## src/rtl/uart_imem_loader_pkg.sv

```systemverilog
// Shared constants and state encodings for the UART instruction-memory boot loader.
package uart_imem_loader_pkg;

   localparam logic [7:0] LOADER_SYNC_BYTE     = 8'hA5;
   localparam int         DEFAULT_CLKS_PER_BIT = 87;

   typedef enum logic [1:0] {
      ST_IDLE,
      ST_LEN,
      ST_DATA,
      ST_CHK
   } loader_state_e;

   typedef enum logic [1:0] {
      RX_IDLE,
      RX_START,
      RX_DATA,
      RX_STOP
   } rx_state_e;

endpackage

```

## src/rtl/uart_imem_loader_if.sv

```systemverilog
// Instruction-memory write port driven by the boot loader.
interface uart_imem_loader_if #(parameter int ADDR_W = 7);
   logic              imem_we;
   logic [ADDR_W-1:0] imem_addr;
   logic [31:0]       imem_wdata;

   modport master (output imem_we, imem_addr, imem_wdata);
   modport slave  (input  imem_we, imem_addr, imem_wdata);
endinterface

```

## src/rtl/uart_imem_loader_rx_byte.sv

```systemverilog
// 8N1 UART byte receiver: 2-FF synchroniser, mid-bit sampling, one-cycle rx_valid / rx_frame_err.
module uart_rx_byte
   import uart_imem_loader_pkg::*;
#(
   parameter int CLKS_PER_BIT = DEFAULT_CLKS_PER_BIT
) (
   input  logic       clk,
   input  logic       reset,
   input  logic       uart_rx,
   output logic       rx_valid,
   output logic [7:0] rx_byte,
   output logic       rx_frame_err
);
   localparam int               CNT_W       = $clog2(CLKS_PER_BIT);
   localparam logic [CNT_W-1:0] HALF_RELOAD = CNT_W'(CLKS_PER_BIT / 2 - 1);
   localparam logic [CNT_W-1:0] FULL_RELOAD = CNT_W'(CLKS_PER_BIT - 1);

   rx_state_e        state_q, state_d;
   logic [1:0]       sync_q, sync_d;
   logic             prev_q, prev_d;
   logic [CNT_W-1:0] cnt_q, cnt_d;
   logic [2:0]       bit_q, bit_d;
   logic [7:0]       shift_q, shift_d;
   logic             valid_q, valid_d;
   logic             err_q, err_d;
   logic             rx_s;

   always_comb begin
      rx_s    = sync_q[1];
      sync_d  = {sync_q[0], uart_rx};
      prev_d  = rx_s;
      state_d = state_q;
      cnt_d   = cnt_q;
      bit_d   = bit_q;
      shift_d = shift_q;
      valid_d = 1'b0;
      err_d   = 1'b0;
      unique case (state_q)
         RX_IDLE: begin
            if (prev_q && !rx_s) begin
               state_d = RX_START;
               cnt_d   = HALF_RELOAD;
            end
         end
         RX_START: begin
            if (cnt_q == '0) begin
               // a start bit that is high again at mid-bit was only a glitch
               if (rx_s) begin
                  state_d = RX_IDLE;
               end else begin
                  state_d = RX_DATA;
                  cnt_d   = FULL_RELOAD;
                  bit_d   = 3'd0;
               end
            end else begin
               cnt_d = cnt_q - 1'b1;
            end
         end
         RX_DATA: begin
            if (cnt_q == '0) begin
               shift_d = {rx_s, shift_q[7:1]};
               cnt_d   = FULL_RELOAD;
               bit_d   = bit_q + 3'd1;
               if (bit_q == 3'd7) state_d = RX_STOP;
            end else begin
               cnt_d = cnt_q - 1'b1;
            end
         end
         RX_STOP: begin
            if (cnt_q == '0) begin
               valid_d = rx_s;
               err_d   = !rx_s;
               state_d = RX_IDLE;
            end else begin
               cnt_d = cnt_q - 1'b1;
            end
         end
         default: state_d = RX_IDLE;
      endcase
   end

   always_ff @(posedge clk or posedge reset) begin
      if (reset) begin
         state_q <= RX_IDLE;
         sync_q  <= 2'b11;
         prev_q  <= 1'b1;
         cnt_q   <= '0;
         bit_q   <= 3'd0;
         shift_q <= 8'h00;
         valid_q <= 1'b0;
         err_q   <= 1'b0;
      end else begin
         state_q <= state_d;
         sync_q  <= sync_d;
         prev_q  <= prev_d;
         cnt_q   <= cnt_d;
         bit_q   <= bit_d;
         shift_q <= shift_d;
         valid_q <= valid_d;
         err_q   <= err_d;
      end
   end

   assign rx_valid     = valid_q;
   assign rx_byte      = shift_q;
   assign rx_frame_err = err_q;

endmodule

```

## src/rtl/uart_imem_loader.sv

```systemverilog
// UART boot loader: frame FSM (sync, length, data words, XOR checksum) writing instruction memory.
module uart_imem_loader
   import uart_imem_loader_pkg::*;
#(
   parameter int CLKS_PER_BIT    = DEFAULT_CLKS_PER_BIT,
   parameter int INSTR_MEM_DEPTH = 128,
   parameter int ADDR_W          = 7
) (
   input  logic               clk,
   input  logic               reset,
   input  logic               uart_rx,
   uart_imem_loader_if.master imem,
   output logic               cpu_hold,
   output logic               load_done,
   output logic               load_err
);
   localparam logic [8:0] MAX_WORDS = 9'(INSTR_MEM_DEPTH);

   logic       rx_valid, rx_frame_err;
   logic [7:0] rx_byte;

   uart_rx_byte #(.CLKS_PER_BIT(CLKS_PER_BIT)) u_rx (
      .clk          (clk),
      .reset        (reset),
      .uart_rx      (uart_rx),
      .rx_valid     (rx_valid),
      .rx_byte      (rx_byte),
      .rx_frame_err (rx_frame_err)
   );

   loader_state_e state_q, state_d;
   logic [7:0]        n_q, n_d;
   logic [7:0]        word_cnt_q, word_cnt_d;
   logic [1:0]        idx_q, idx_d;
   logic [23:0]       shift_q, shift_d;
   logic [7:0]        chk_q, chk_d;
   logic              imem_we_q, imem_we_d;
   logic [ADDR_W-1:0] imem_addr_q, imem_addr_d;
   logic [31:0]       imem_wdata_q, imem_wdata_d;
   logic              cpu_hold_q, cpu_hold_d;
   logic              load_done_q, load_done_d;
   logic              load_err_q, load_err_d;

   always_comb begin
      state_d      = state_q;
      n_d          = n_q;
      word_cnt_d   = word_cnt_q;
      idx_d        = idx_q;
      shift_d      = shift_q;
      chk_d        = chk_q;
      imem_we_d    = 1'b0;
      imem_addr_d  = imem_addr_q;
      imem_wdata_d = imem_wdata_q;
      cpu_hold_d   = cpu_hold_q;
      load_done_d  = 1'b0;
      load_err_d   = load_err_q;
      if (rx_frame_err) begin
         if (state_q != ST_IDLE) begin
            load_err_d = 1'b1;
            state_d    = ST_IDLE;
         end
      end else if (rx_valid) begin
         unique case (state_q)
            ST_IDLE: begin
               if (rx_byte == LOADER_SYNC_BYTE) begin
                  cpu_hold_d = 1'b1;
                  load_err_d = 1'b0;
                  word_cnt_d = 8'd0;
                  idx_d      = 2'd0;
                  chk_d      = 8'h00;
                  state_d    = ST_LEN;
               end
            end
            ST_LEN: begin
               n_d = rx_byte;
               if ({1'b0, rx_byte} > MAX_WORDS) begin
                  load_err_d = 1'b1;
                  state_d    = ST_IDLE;
               end else if (rx_byte == 8'd0) begin
                  state_d = ST_CHK;
               end else begin
                  state_d = ST_DATA;
               end
            end
            ST_DATA: begin
               chk_d = chk_q ^ rx_byte;
               unique case (idx_q)
                  2'd0: shift_d[7:0]   = rx_byte;
                  2'd1: shift_d[15:8]  = rx_byte;
                  2'd2: shift_d[23:16] = rx_byte;
                  default: begin
                     imem_we_d    = 1'b1;
                     imem_addr_d  = word_cnt_q[ADDR_W-1:0];
                     imem_wdata_d = {rx_byte, shift_q};
                     word_cnt_d   = word_cnt_q + 8'd1;
                     if (word_cnt_q == n_q - 8'd1) state_d = ST_CHK;
                  end
               endcase
               idx_d = idx_q + 2'd1;
            end
            ST_CHK: begin
               if (rx_byte == chk_q) begin
                  load_done_d = 1'b1;
                  cpu_hold_d  = 1'b0;
               end else begin
                  load_err_d = 1'b1;
               end
               state_d = ST_IDLE;
            end
            default: state_d = ST_IDLE;
         endcase
      end
   end

   always_ff @(posedge clk or posedge reset) begin
      if (reset) begin
         state_q      <= ST_IDLE;
         n_q          <= 8'd0;
         word_cnt_q   <= 8'd0;
         idx_q        <= 2'd0;
         shift_q      <= 24'd0;
         chk_q        <= 8'h00;
         imem_we_q    <= 1'b0;
         imem_addr_q  <= '0;
         imem_wdata_q <= 32'd0;
         cpu_hold_q   <= 1'b0;
         load_done_q  <= 1'b0;
         load_err_q   <= 1'b0;
      end else begin
         state_q      <= state_d;
         n_q          <= n_d;
         word_cnt_q   <= word_cnt_d;
         idx_q        <= idx_d;
         shift_q      <= shift_d;
         chk_q        <= chk_d;
         imem_we_q    <= imem_we_d;
         imem_addr_q  <= imem_addr_d;
         imem_wdata_q <= imem_wdata_d;
         cpu_hold_q   <= cpu_hold_d;
         load_done_q  <= load_done_d;
         load_err_q   <= load_err_d;
      end
   end

   assign imem.imem_we    = imem_we_q;
   assign imem.imem_addr  = imem_addr_q;
   assign imem.imem_wdata = imem_wdata_q;
   assign cpu_hold        = cpu_hold_q;
   assign load_done       = load_done_q;
   assign load_err        = load_err_q;

endmodule

```

## src/flat_wrapper.sv

```systemverilog
// flat-port wrapper written by rule: the top's interface ports become plain ports
module uart_imem_loader_flat import uart_imem_loader_pkg::*;
#(
   parameter int CLKS_PER_BIT    = DEFAULT_CLKS_PER_BIT,
   parameter int INSTR_MEM_DEPTH = 128,
   parameter int ADDR_W          = 7
)
  (clk, reset, uart_rx, cpu_hold, load_done, load_err, imem_imem_we, imem_imem_addr, imem_imem_wdata);
  uart_imem_loader_if #(.ADDR_W(ADDR_W)) imem_i ();
  input  logic clk;
  input  logic reset;
  input  logic uart_rx;
  output logic cpu_hold;
  output logic load_done;
  output logic load_err;
  output wire logic [$bits(imem_i.imem_we)-1:0] imem_imem_we;
  output wire logic [$bits(imem_i.imem_addr)-1:0] imem_imem_addr;
  output wire logic [$bits(imem_i.imem_wdata)-1:0] imem_imem_wdata;
  assign imem_imem_we = imem_i.imem_we;
  assign imem_imem_addr = imem_i.imem_addr;
  assign imem_imem_wdata = imem_i.imem_wdata;
  uart_imem_loader #(.CLKS_PER_BIT(CLKS_PER_BIT), .INSTR_MEM_DEPTH(INSTR_MEM_DEPTH), .ADDR_W(ADDR_W)) u_core (.clk(clk), .reset(reset), .uart_rx(uart_rx), .imem(imem_i), .cpu_hold(cpu_hold), .load_done(load_done), .load_err(load_err));
endmodule
```

## config.mk

```make
export PLATFORM = asap7
export DESIGN_NAME = uart_imem_loader_flat
export DESIGN_NICKNAME = d
export VERILOG_FILES = /design/src/rtl/uart_imem_loader_pkg.sv /design/src/rtl/uart_imem_loader_if.sv /design/src/rtl/uart_imem_loader_rx_byte.sv /design/src/rtl/uart_imem_loader.sv /design/src/flat_wrapper.sv
export SDC_FILE = /design/constraint.sdc
export NUM_CORES = 1
export LEC_CHECK = 0
export ABC_AREA = 1
export BUFFER_PORTS_ARGS = -buffer_cell BUFx2_ASAP7_75t_R
export CAP_MARGIN = 15
export CORE_MARGIN = 2
export CORE_UTILIZATION = 50
export CORNER = BC
export DETAILED_ROUTE_END_ITERATION = 8
export MAX_ROUTING_LAYER = M5
export PLACE_DENSITY_LB_ADDON = 0.1
export SETUP_SLACK_MARGIN = 50.0
export SYNTH_ARGS = -nofsm -noshare
export SYNTH_HDL_FRONTEND = slang
export SYNTH_SLANG_ARGS = --single-unit
```

## constraint.sdc

```tcl
# times in ps, capacitances in fF
create_clock -name clk -period 432 [get_ports clk]
set_input_delay 43.2 -clock clk [delete_from_list [all_inputs] [get_ports clk]]
set_output_delay 43.2 -clock clk [all_outputs]
set_load 1 [all_outputs]
```

==> results.py, run 1 <==
metrics = {
    "worst_setup_path": {
        "cp_slowest_stage_delay_ps": 61,
        "r2r_end": "u_core.imem.imem_wdata[4]",
        "reg2reg_slack_ps": 146,
        "startpoint_type": "flip-flop",
        "path_buf_inv": 3,
        "worstSetupEndpointType": "flip-flop",
        "critPathMaxFanout": 44,
        "crit_arrival_ps": 332,
        "crit_chain": "INVx3 -> NOR2x2 -> AND3x1 -> BUFx3 -> INVx3 -> NOR2x1 -> AO21x1",
        "worstRegToRegCells": 7,
        "worst-setup-path-type": "reg -> reg",
        "cpMaxStageDelayCell": "DFFASRHQNx1",
        "path_depth": 7,
        "cp_top_family": "buffers and inverters",
        "required_ps": 478,
        "cpMostUsedCell": "INVx3",
        "r2r_start": "u_core.state_q[0]",
    },
    "drt": {
        "wl_m3_um": 836,
        "drt-m2-wl_um": 613,
        "detailroute.wirelength.m4_um": 90,
        "postRouteAntennaNets": 0,
        "highest_layer": "M5",
        "vias": 5580,
        "drt_iter0_markers": 112,
        "avgRoutedWirePerCell_um": 1.78,
        "remaining_drc_errors": 0,
        "wl_mm": 1.57,
        "viasPerCell": 6.30,
        "first_pass_iters": 3,
    },
    "global_routing": {
        "track_usage_pct": 8.40,
        "grt_pass1_wl_mm": 2.56,
        "grt_max_degree": 53,
        "grt_overflow": 0,
        "grt_pass1_vias": 5083,
    },
    "worst_hold_path": {
        "worstHoldEndpoint": "u_core.u_rx.sync_q[0]",
        "holdCritPathClass": "in -> reg",
        "hold_path.startpoint": "uart_rx",
        "whs_path_depth": 3,
    },
    "clocking": {
        "cts.sinks": 120,
        "clk_latency_ps": 62,
        "cts_buffer_depth": 2,
        "cts-root-buf": "BUFx4",
        "numCtsBuffers": 17,
        "cts_tree": "built",
        "clkSlewWorstSetupHoldPaths_ps": 11,
        "cts_htree_levels": 4,
    },
    "power_and_ir_drop": {
        "p_per_area_nw_per_um2": 8460,
        "leakage_nw": 53.1,
        "total_power_mw": 0.892,
        "vdd_drop_max_uv": 3480,
    },
    "timing": {
        "slew_viol_final": 0,
        "finClkSkew_ps": 4.06,
        "post-route-min-period_ps": 286,
        "final.setup.tns_ps": 0,
        "fin_crit_sh_pct": 66.2,
        "fmax_ghz": 3.50,
        "hold_viol_final": 0,
        "slew_headroom_pct": 63.9,
        "rsz0062_at_grt": "false",
        "setup_violations": 0,
        "tightest_slew_ps": 116,
    },
    "die": {
        "start_util_pct": 51.3,
        "core_area_um2": 178,
        "die_width_um": 17.5,
        "io_pins": 46,
        "dieHeight_um": 17.5,
        "rows": 49,
        "fp.dieArea_um2": 306,
    },
    "synth": {
        "synth.distinct_cells": 37,
        "ys_seq_area_share_pct": 49.9,
        "yosysWarnings": 1,
        "synth_area_um2": 91.2,
        "yosys_most_used_dff": "DFFASRHQNx1",
        "synthCells": 615,
        "async_flop_share_pct": 100,
        "synth_seq_cells": 120,
        "avgSynthCellArea_um2": 0.148,
    },
    "final_layout": {
        "area_growth_pct": 15.6,
        "drive_above_1_share_pct": 23.6,
        "antenna-diode-count": 0,
        "final_cell_area_um2": 105,
        "nNetsFinal": 778,
        "fillers": 961,
    },
    "placement": {
        "placed_area_um2": 100,
        "hpwl_mm": 1.15,
        "io_buffers": 45,
        "place.gp.congestion": 0.630,
    },
    "status": {
        "status": "finished clean",
    },
    "flow_run": {
        "max_cap_violations": 0,
    },
}
-- registers in the layout, indices dropped and copies added, names as in the netlist, 3 cells and up --
register,flops
u_core.u_rx.bit_q,3
u_core.n_q,8
u_core.imem.imem_addr,7
u_core.word_cnt_q,8
u_core.u_rx.cnt_q,7
u_core.u_rx.rx_byte,8
u_core.imem.imem_wdata,32
u_core.chk_q,8
u_core.shift_q,24
-- synth_stat cells (2+ instances only) --
cell	count	area [um^2]
AND4x1	3	0.306
BUFx6f	11	1.60
AO21x1	75	6.56
OR5x1	5	0.583
XNOR2x2	9	1.44
NOR2x1	70	6.12
AO32x1	2	0.233
AO22x2	3	0.437
OA21x2	32	3.27
NOR2x2	5	0.729
INVx2	10	0.583
BUFx3	12	1.05
NAND2x2	8	1.17
OAI21x1	24	2.80
NAND3x1	8	1.28
AND3x1	29	2.54
AOI22x1	2	0.292
OR4x1	6	0.612
AND3x4	2	0.408
DFFASRHQNx1	120	45.5
AND2x4	3	0.437
INVx3	4	0.292
XOR2x1	2	0.350
AOI21x1	7	0.816
XOR2x2	16	2.57
AND2x2	7	0.612
INVx1	85	3.72
NAND2x1	42	3.67
BUFx2	5	0.365
-- layer usage --
metal,track usage [%],vias up
M1,-,2153
M2,14.2,3146
M3,13.8,232
M4,1.65,49
M5,1.61,0
M6,-,0
M7,-,-
-- worst max-delay path by stage --
stage	from	end	slack (ps)
after floorplan	reset	u_core.u_rx.prev_q	74
after global placement	u_core.state_q[0]	u_core.imem.imem_wdata[12]	151
after detailed placement	u_core.state_q[0]	u_core.imem.imem_wdata[9]	149
after CTS	u_core.state_q[0]	u_core.imem.imem_wdata[2]	146
after global routing	u_core.state_q[0]	u_core.imem.imem_wdata[4]	131
final	u_core.state_q[0]	u_core.imem.imem_wdata[4]	146
-- timing repair --
item,CTS,global route
hold buffers,3,0
gates resized for setup,0,0
hold endpoints to repair,4,0
setup buffers,0,0
-- worst min-delay path, stage by stage --
cell and delay [ps]:
BUFx2 10, BUFx2 12, BUFx2 12
-- cell families (layout without fill, tap and decap cells) --
kind of cell | after synthesis | in the layout | synth area share, %
compound gates | 146 | 146 | 15.9
flops | 120 | 120 | 49.9
simple gates | 192 | 192 | 20.7
buf+inv | 128 | 182 | 8.47
xor+xnor | 28 | 28 | 4.97
other cells | 1 | 120 | 0.0480
-- final cells by class --
class	instances	area, um^2	area share (%)
Sequential cell	120	45.5	43.1
Tie cell	120	5.25	4.98
Multi-Input combinational cell	366	38.0	36.0
Timing Repair Buffer	51	4.05	3.84
Tap cell	98	2.86	2.71
Inverter	99	4.62	4.38
Clock inverter	11	1.02	0.968
Clock buffer	21	4.24	4.02
-- cell usage in the layout, fill, tap and decap left out, drive strengths merged, types with 2 or more instances in the layout --
cell type,netlist,final
OR4,6,6
AOI22,2,2
AND3,32,32
INV,99,110
TIEHI,1,120
NAND3,8,8
OR5,5,5
OAI21,24,24
AND2,10,10
NOR2,75,75
AO22,3,3
BUF,29,72
AO32,2,2
AO21,76,76
AOI21,7,7
OA21,32,32
XNOR2,10,10
NAND2,50,50
DFFASRHQN,120,120
AND4,3,3
XOR2,18,18
-- per-stage QoR --
| step | hold slack, ps | utilization (%) | worst slack [ps] | std cells |
|---|---|---|---|---|
| 6_report | 4.44 | 59.3 | 146 | 886 |
| 3_5_place_dp | 31.1 | 56.2 | 149 | 851 |
| 5_1_grt | 1.20 | 59.3 | 131 | 886 |
| 4_1_cts | 2.65 | 59.3 | 146 | 886 |
| 3_3_place_gp | 30.9 | 56.0 | 151 | 850 |
| 2_1_floorplan | 30.8 | - | 73.8 | 734 |
-- where the power goes --
part,switching [mW],internal (mW),total (mW)
combinational,0.0767,0.0546,0.131
sequential,0.0161,0.261,0.277
clock,0.192,0.291,0.484
total,0.285,0.607,0.892
(Power assumes the default switching activity.)
==> run 2: changes to the inputs <==
- clock period: 432 -> 230 ps (I/O delays scaled with it)
==> run 2 against run 1 <==
Effect of this change:
- register-to-register slack got worse by 120 ps
- die area did not move
- combinational power rose by 130%
- critical endpoint is now u_core.state_q[0]
- clock power rose by 83%
- wire length rose by 18%
- cell count rose by 13%
- non-clock buffer count rose by 104
- largest power group unchanged
==> results.py, run 2 (synthesis results as in run 1) <==
metrics = {
    "power_and_ir_drop": {
        "p_switching_mw": 0.577,
        "vdd_drop_max_uv": 5140,
        "intPower_mw": 1.12,
        "power.clock.fraction_pct": 52.1,
        "leakage_nw": 75.3,
        "seq_power_share_pct": 30.2,
        "pwr-share-comb_pct": 17.6,
        "sw_frac_of_total_pct": 33.9,
        "p_per_area_nw_per_um2": 13900,
    },
    "drt": {
        "postRouteAntennaNets": 0,
        "drt_iter0_markers": 150,
        "avgRoutedWirePerCell_um": 1.86,
        "first_pass_iters": 4,
        "vias": 6296,
        "viasPerCell": 6.30,
        "wl_mm": 1.86,
        "remaining_drc_errors": 0,
    },
    "placement": {
        "io_buffers": 45,
        "place.gp.congestion": 0.603,
        "place_inst": 873,
        "hpwl_mm": 1.21,
    },
    "clocking": {
        "cts_tree": "built",
        "clkSlewWorstSetupHoldPaths_ps": 12,
        "cts-root-buf": "BUFx4",
        "clk_latency_ps": 62,
        "cts_htree_levels": 4,
        "numCtsBuffers": 17,
        "cts_buffer_depth": 2,
        "cts.sinks": 120,
    },
    "global_routing": {
        "grt_pass1_wl_mm": 2.88,
        "grt_overflow": 0,
        "grt_pass1_vias": 5681,
        "track_usage_pct": 9.48,
        "grt_max_degree": 51,
    },
    "die": {
        "core_area_um2": 178,
        "io_pins": 46,
        "die_width_um": 17.5,
        "dieHeight_um": 17.5,
        "rows": 49,
        "fp.dieArea_um2": 306,
        "start_util_pct": 51.3,
    },
    "final_layout": {
        "drive_above_1_share_pct": 40.2,
        "largest_register_ffs": 32,
        "antenna-diode-count": 0,
        "layout_common_cells": "DFFASRHQNx1, TIEHIx1, INVx1",
        "final_util_pct": 68.7,
        "fin_cells": 999,
        "fillers": 893,
        "area_growth_pct": 34.0,
        "nNetsFinal": 891,
    },
    "worst_setup_path": {
        "crit_chain": "BUFx3 -> NAND2x2 -> NOR2x2 -> NAND2x2 -> BUFx6f -> NAND3x1 -> NAND2x1 -> NOR3x1 -> AOI21x1 -> OAI21x1 -> NAND2x2",
        "startpoint_type": "flip-flop",
        "cp_slowest_stage_delay_ps": 43,
        "cpMostUsedCell": "NAND2x2",
        "required_ps": 277,
        "crit_arrival_ps": 251,
        "cpMaxStageDelayCell": "DFFASRHQNx1",
        "crit_start": "u_core.n_q[0]",
        "critPathMaxFanout": 4,
        "worstSetupEndpointType": "flip-flop",
        "worst-setup-path-type": "reg -> reg",
        "r2r_start": "u_core.n_q[0]",
    },
    "worst_hold_path": {
        "holdCritPathClass": "in -> reg",
        "hold_path.startpoint": "uart_rx",
    },
    "timing": {
        "finClkSkew_ps": 4.11,
        "slew_headroom_pct": 71.3,
        "slew_viol_final": 0,
        "fin_crit_sh_pct": 88.4,
        "setup_violations": 0,
        "hold_viol_final": 0,
        "final.setup.tns_ps": 0,
        "tightest_slew_ps": 91.9,
        "post-route-min-period_ps": 203,
        "rsz0062_at_grt": "true",
        "fmax_ghz": 4.92,
    },
    "flow_run": {
        "max_cap_violations": 0,
    },
    "status": {
        "status": "finished clean",
    },
}
## run 2: what timing repair did
action                                 in CTS  in global routing
cloned                                      6                 10
setup buffers                              43                 28
setup endpoints to repair                 106                105
pin swaps                                  19                 39
resized for setup                          26                 87
hold buffers                                6                  1
endpoints found under the hold margin      34                  7
## run 2: metrics by stage
step / total power [mW] / instance area [um^2] / worst slack (ps) / hold WS, ps
2_1_floorplan: 0.759 / 98.8 / 31.7 / 13.0
3_3_place_gp: 0.786 / 103 / 17.1 / 24.3
3_5_place_dp: 0.789 / 103 / 13.2 / 24.2
4_1_cts: 1.70 / 115 / 24.7 / 0.175
5_1_grt: 1.75 / 122 / 18.3 / 4.47
6_report: 1.70 / 122 / 26.6 / 7.01
## run 2: worst paths after layout
check | to | slack [ps] | depth (start not counted)
max reg2reg | u_core.state_q[0] | 27 | 11
min in group asynchronous | u_core.imem.imem_wdata[8] | 9 | 5
min reg2reg | u_core.u_rx.sync_q[1] | 32 | 1
max | u_core.state_q[0] | 27 | 11
min | u_core.u_rx.sync_q[0] | 7 | 5
max in group asynchronous | u_core.n_q[3] | 136 | 6
## run 2: layout make-up
cell class | instances | area, um^2 | share of cell area (%)
timing repair buffer | 155 | 15.0 | 12.3
clock buffer | 19 | 3.78 | 3.09
timing repair inverter | 6 | 0.904 | 0.740
tap | 98 | 2.86 | 2.34
clock inverter | 13 | 1.91 | 1.56
inverter | 99 | 4.91 | 4.02
sequential | 120 | 45.5 | 37.2
tie | 120 | 5.25 | 4.29
multi-input combinational | 369 | 42.1 | 34.4
## run 2: routing by layer
| metal | track usage, % | wire length [um] | vias up |
|---|---|---|---|
| M7 | - | 0 | - |
| M6 | - | 0 | 0 |
| M5 | 2.02 | 46 | 0 |
| M4 | 1.81 | 142 | 59 |
| M3 | 15.4 | 973 | 308 |
| M2 | 16.2 | 700 | 3547 |
| M1 | - | - | 2382 |
## run 2: critical path: cells and delay by family (launching register included)
family,cells,cell delay (ps)
AO/OA/AOI/OAI,2,22
flip-flops,1,43
AND/OR/NAND/NOR,7,87
buffers and inverters,2,34
## run 2: power groups by stage
stage	Sequential [mW]	Clock (mW)	Combinational, mW
floorplan	0.527	0	0.232
global placement	0.527	0	0.259
detailed placement	0.528	0	0.262
CTS	0.515	0.892	0.291
global route	0.516	0.922	0.316
finish	0.515	0.887	0.300
==> run 3: changes to the inputs <==
- clock period: 230 -> 170 ps (I/O delays scaled with it)
==> run 3 against run 2 <==
Effect of this change:
- the flow now finishes with violations (negative setup slack)
- sequential share of layout area is 2.2 points lower
- cell count grew 6.5%
- critical path depth down 3
- setup slack worse by 61 ps
- wire length grew 1.6%
- combinational power increased by 43%
- global-route usage grew 0.55 points
- power up 38%
==> results.py, run 3 (synthesis results as in run 1) <==
metrics = {
    "clocking": {
        "cts_tree": "built",
        "cts_buffer_depth": 2,
        "clkSlewWorstSetupHoldPaths_ps": 10,
        "cts.sinks": 120,
        "clk_latency_ps": 61,
        "numCtsBuffers": 17,
        "cts-root-buf": "BUFx4",
        "cts_htree_levels": 4,
    },
    "timing": {
        "tightest_slew_ps": 84.9,
        "hold_viol_final": 0,
        "fin_crit_sh_pct": 120,
        "post-route-min-period_ps": 205,
        "finClkSkew_ps": 3.65,
        "slew_viol_final": 0,
        "setup_slack_ps": -34.5,
        "rsz0062_at_grt": "true",
        "fmax_ghz": 4.89,
        "slew_headroom_pct": 73.5,
        "setup_violations": 115,
        "final.setup.tns_ps": -2205,
    },
    "drt": {
        "wl_m3_mm": 1.05,
        "detailroute.wirelength.m4_um": 138,
        "wl_mm": 1.89,
        "drt-m2-wl_um": 664,
        "first_pass_iters": 4,
        "vias": 6499,
        "avgRoutedWirePerCell_um": 1.78,
        "remaining_drc_errors": 0,
        "postRouteAntennaNets": 0,
        "viasPerCell": 6.11,
        "drt_iter0_markers": 153,
    },
    "power_and_ir_drop": {
        "total_power_mw": 2.35,
        "p_per_area_nw_per_um2": 18100,
        "leakage_nw": 88.8,
        "vdd_drop_max_uv": 7960,
    },
    "worst_setup_path": {
        "critPathMaxFanout": 6,
        "crit_arrival_ps": 251,
        "worstSetupEndpointType": "flip-flop",
        "worst-setup-path-type": "reg -> reg",
        "required_ps": 217,
        "startpoint_type": "flip-flop",
        "reg2reg_slack_ps": -35,
    },
    "placement": {
        "hpwl_mm": 1.32,
        "place_inst": 950,
        "place.gp.congestion": 0.627,
        "placed_area_um2": 112,
        "io_buffers": 45,
    },
    "global_routing": {
        "grt_max_degree": 26,
        "use_m2_pct": 16.2,
        "busiest_layer": "M3",
        "track_usage_pct": 10.0,
        "grt_pass1_vias": 6236,
        "use_m3_pct": 17.3,
        "grt_use_m4_pct": 1.90,
        "grt_pass1_wl_mm": 3.05,
        "grt_overflow": 0,
    },
    "die": {
        "fp.dieArea_um2": 306,
        "dieHeight_um": 17.5,
        "core_area_um2": 178,
        "rows": 49,
        "io_pins": 46,
        "start_util_pct": 51.3,
        "die_width_um": 17.5,
    },
    "final_layout": {
        "area_growth_pct": 42.4,
        "final_common_cell": "BUFx3",
        "largest_register_ffs": 32,
        "final_util_pct": 73.0,
        "layout_common_cells": "BUFx3, DFFASRHQNx1, TIEHIx1",
        "nNetsFinal": 959,
        "antenna-diode-count": 0,
        "final_cell_area_um2": 130,
        "fin_cells": 1064,
        "fillers": 821,
        "drive_above_1_share_pct": 44.6,
    },
    "worst_hold_path": {
        "holdCritPathClass": "in -> reg",
    },
    "status": {
        "status": "finished with violations",
        "violations": "negative setup slack",
    },
    "flow_run": {
        "max_cap_violations": 0,
    },
}
-- run 3: changes by cell type in the layout (fill, tap and decap cells not counted), sizes merged --
cell,previous run,this run
BUF,174,253
INV,115,105
CKINVDC,3,0
NOR2,76,75
-- run 3: worst paths after layout --
| kind | startpoint | to | depth (start not counted) |
|---|---|---|---|
| min reg2reg | u_core.u_rx.sync_q[0] | u_core.u_rx.sync_q[1] | 1 |
| max reg2reg | u_core.state_q[1] | u_core.shift_q[3] | 8 |
| min in group asynchronous | reset | u_core.chk_q[5] | 6 |
| min | uart_rx | u_core.u_rx.sync_q[0] | 5 |
| max in group asynchronous | reset | u_core.chk_q[6] | 7 |
| max | u_core.state_q[1] | u_core.shift_q[3] | 8 |
-- run 3: final cells by class --
cell class	instances	area (um^2)	area share [%]
clock buffer	24	4.77	3.67
clock inverter	5	0.408	0.314
inverter	99	4.87	3.75
multi-input combinational	368	42.3	32.6
sequential	120	45.5	35.0
tap	98	2.86	2.20
tie	120	5.25	4.04
timing repair buffer	229	23.8	18.3
timing repair inverter	1	0.0875	0.0674
-- run 3: through the flow --
step	hold WS [ps]	setup WS [ps]
floorplan	7.03	-28.2
global placement	18.1	-28.0
detailed placement	18.3	-32.4
CTS	1.04	-32.4
global route	0.489	-38.7
finish	2.65	-34.5
-- run 3: power by group --
| part | internal [mW] | switching [mW] | total [mW] | leakage, nW |
|---|---|---|---|---|
| registers | 0.663 | 0.0287 | 0.692 | 12.1 |
| clock network | 0.793 | 0.437 | 1.23 | 4.79 |
| logic | 0.196 | 0.232 | 0.428 | 71.9 |
| total | 1.65 | 0.698 | 2.35 | 88.8 |
-- run 3: timing repair --
item | 4_1_cts | 5_1_grt
hold buffers | 9 | 0
endpoints found under the setup margin | 160 | 160
endpoints found under the hold margin | 33 | 0
setup buffers | 54 | 13
resized for setup | 106 | 30
pin swaps | 30 | 24
cloned | 8 | 1
-- run 3: layer usage --
metal,share of wire (%),vias to the layer above
M7,0,-
M3,56,317
M6,0,0
M1,-,2512
M2,35,3623
M4,7.3,47
M5,2.0,0
-- run 3: critical path: stages, from the launching register on --
cell	delay [ps]
DFFASRHQNx1	49
BUFx6f	19
INVx3	6
AND3x4	22
INVx3	5
OR4x1	33
BUFx6f	21
NAND2x2	12
OA21x2	16
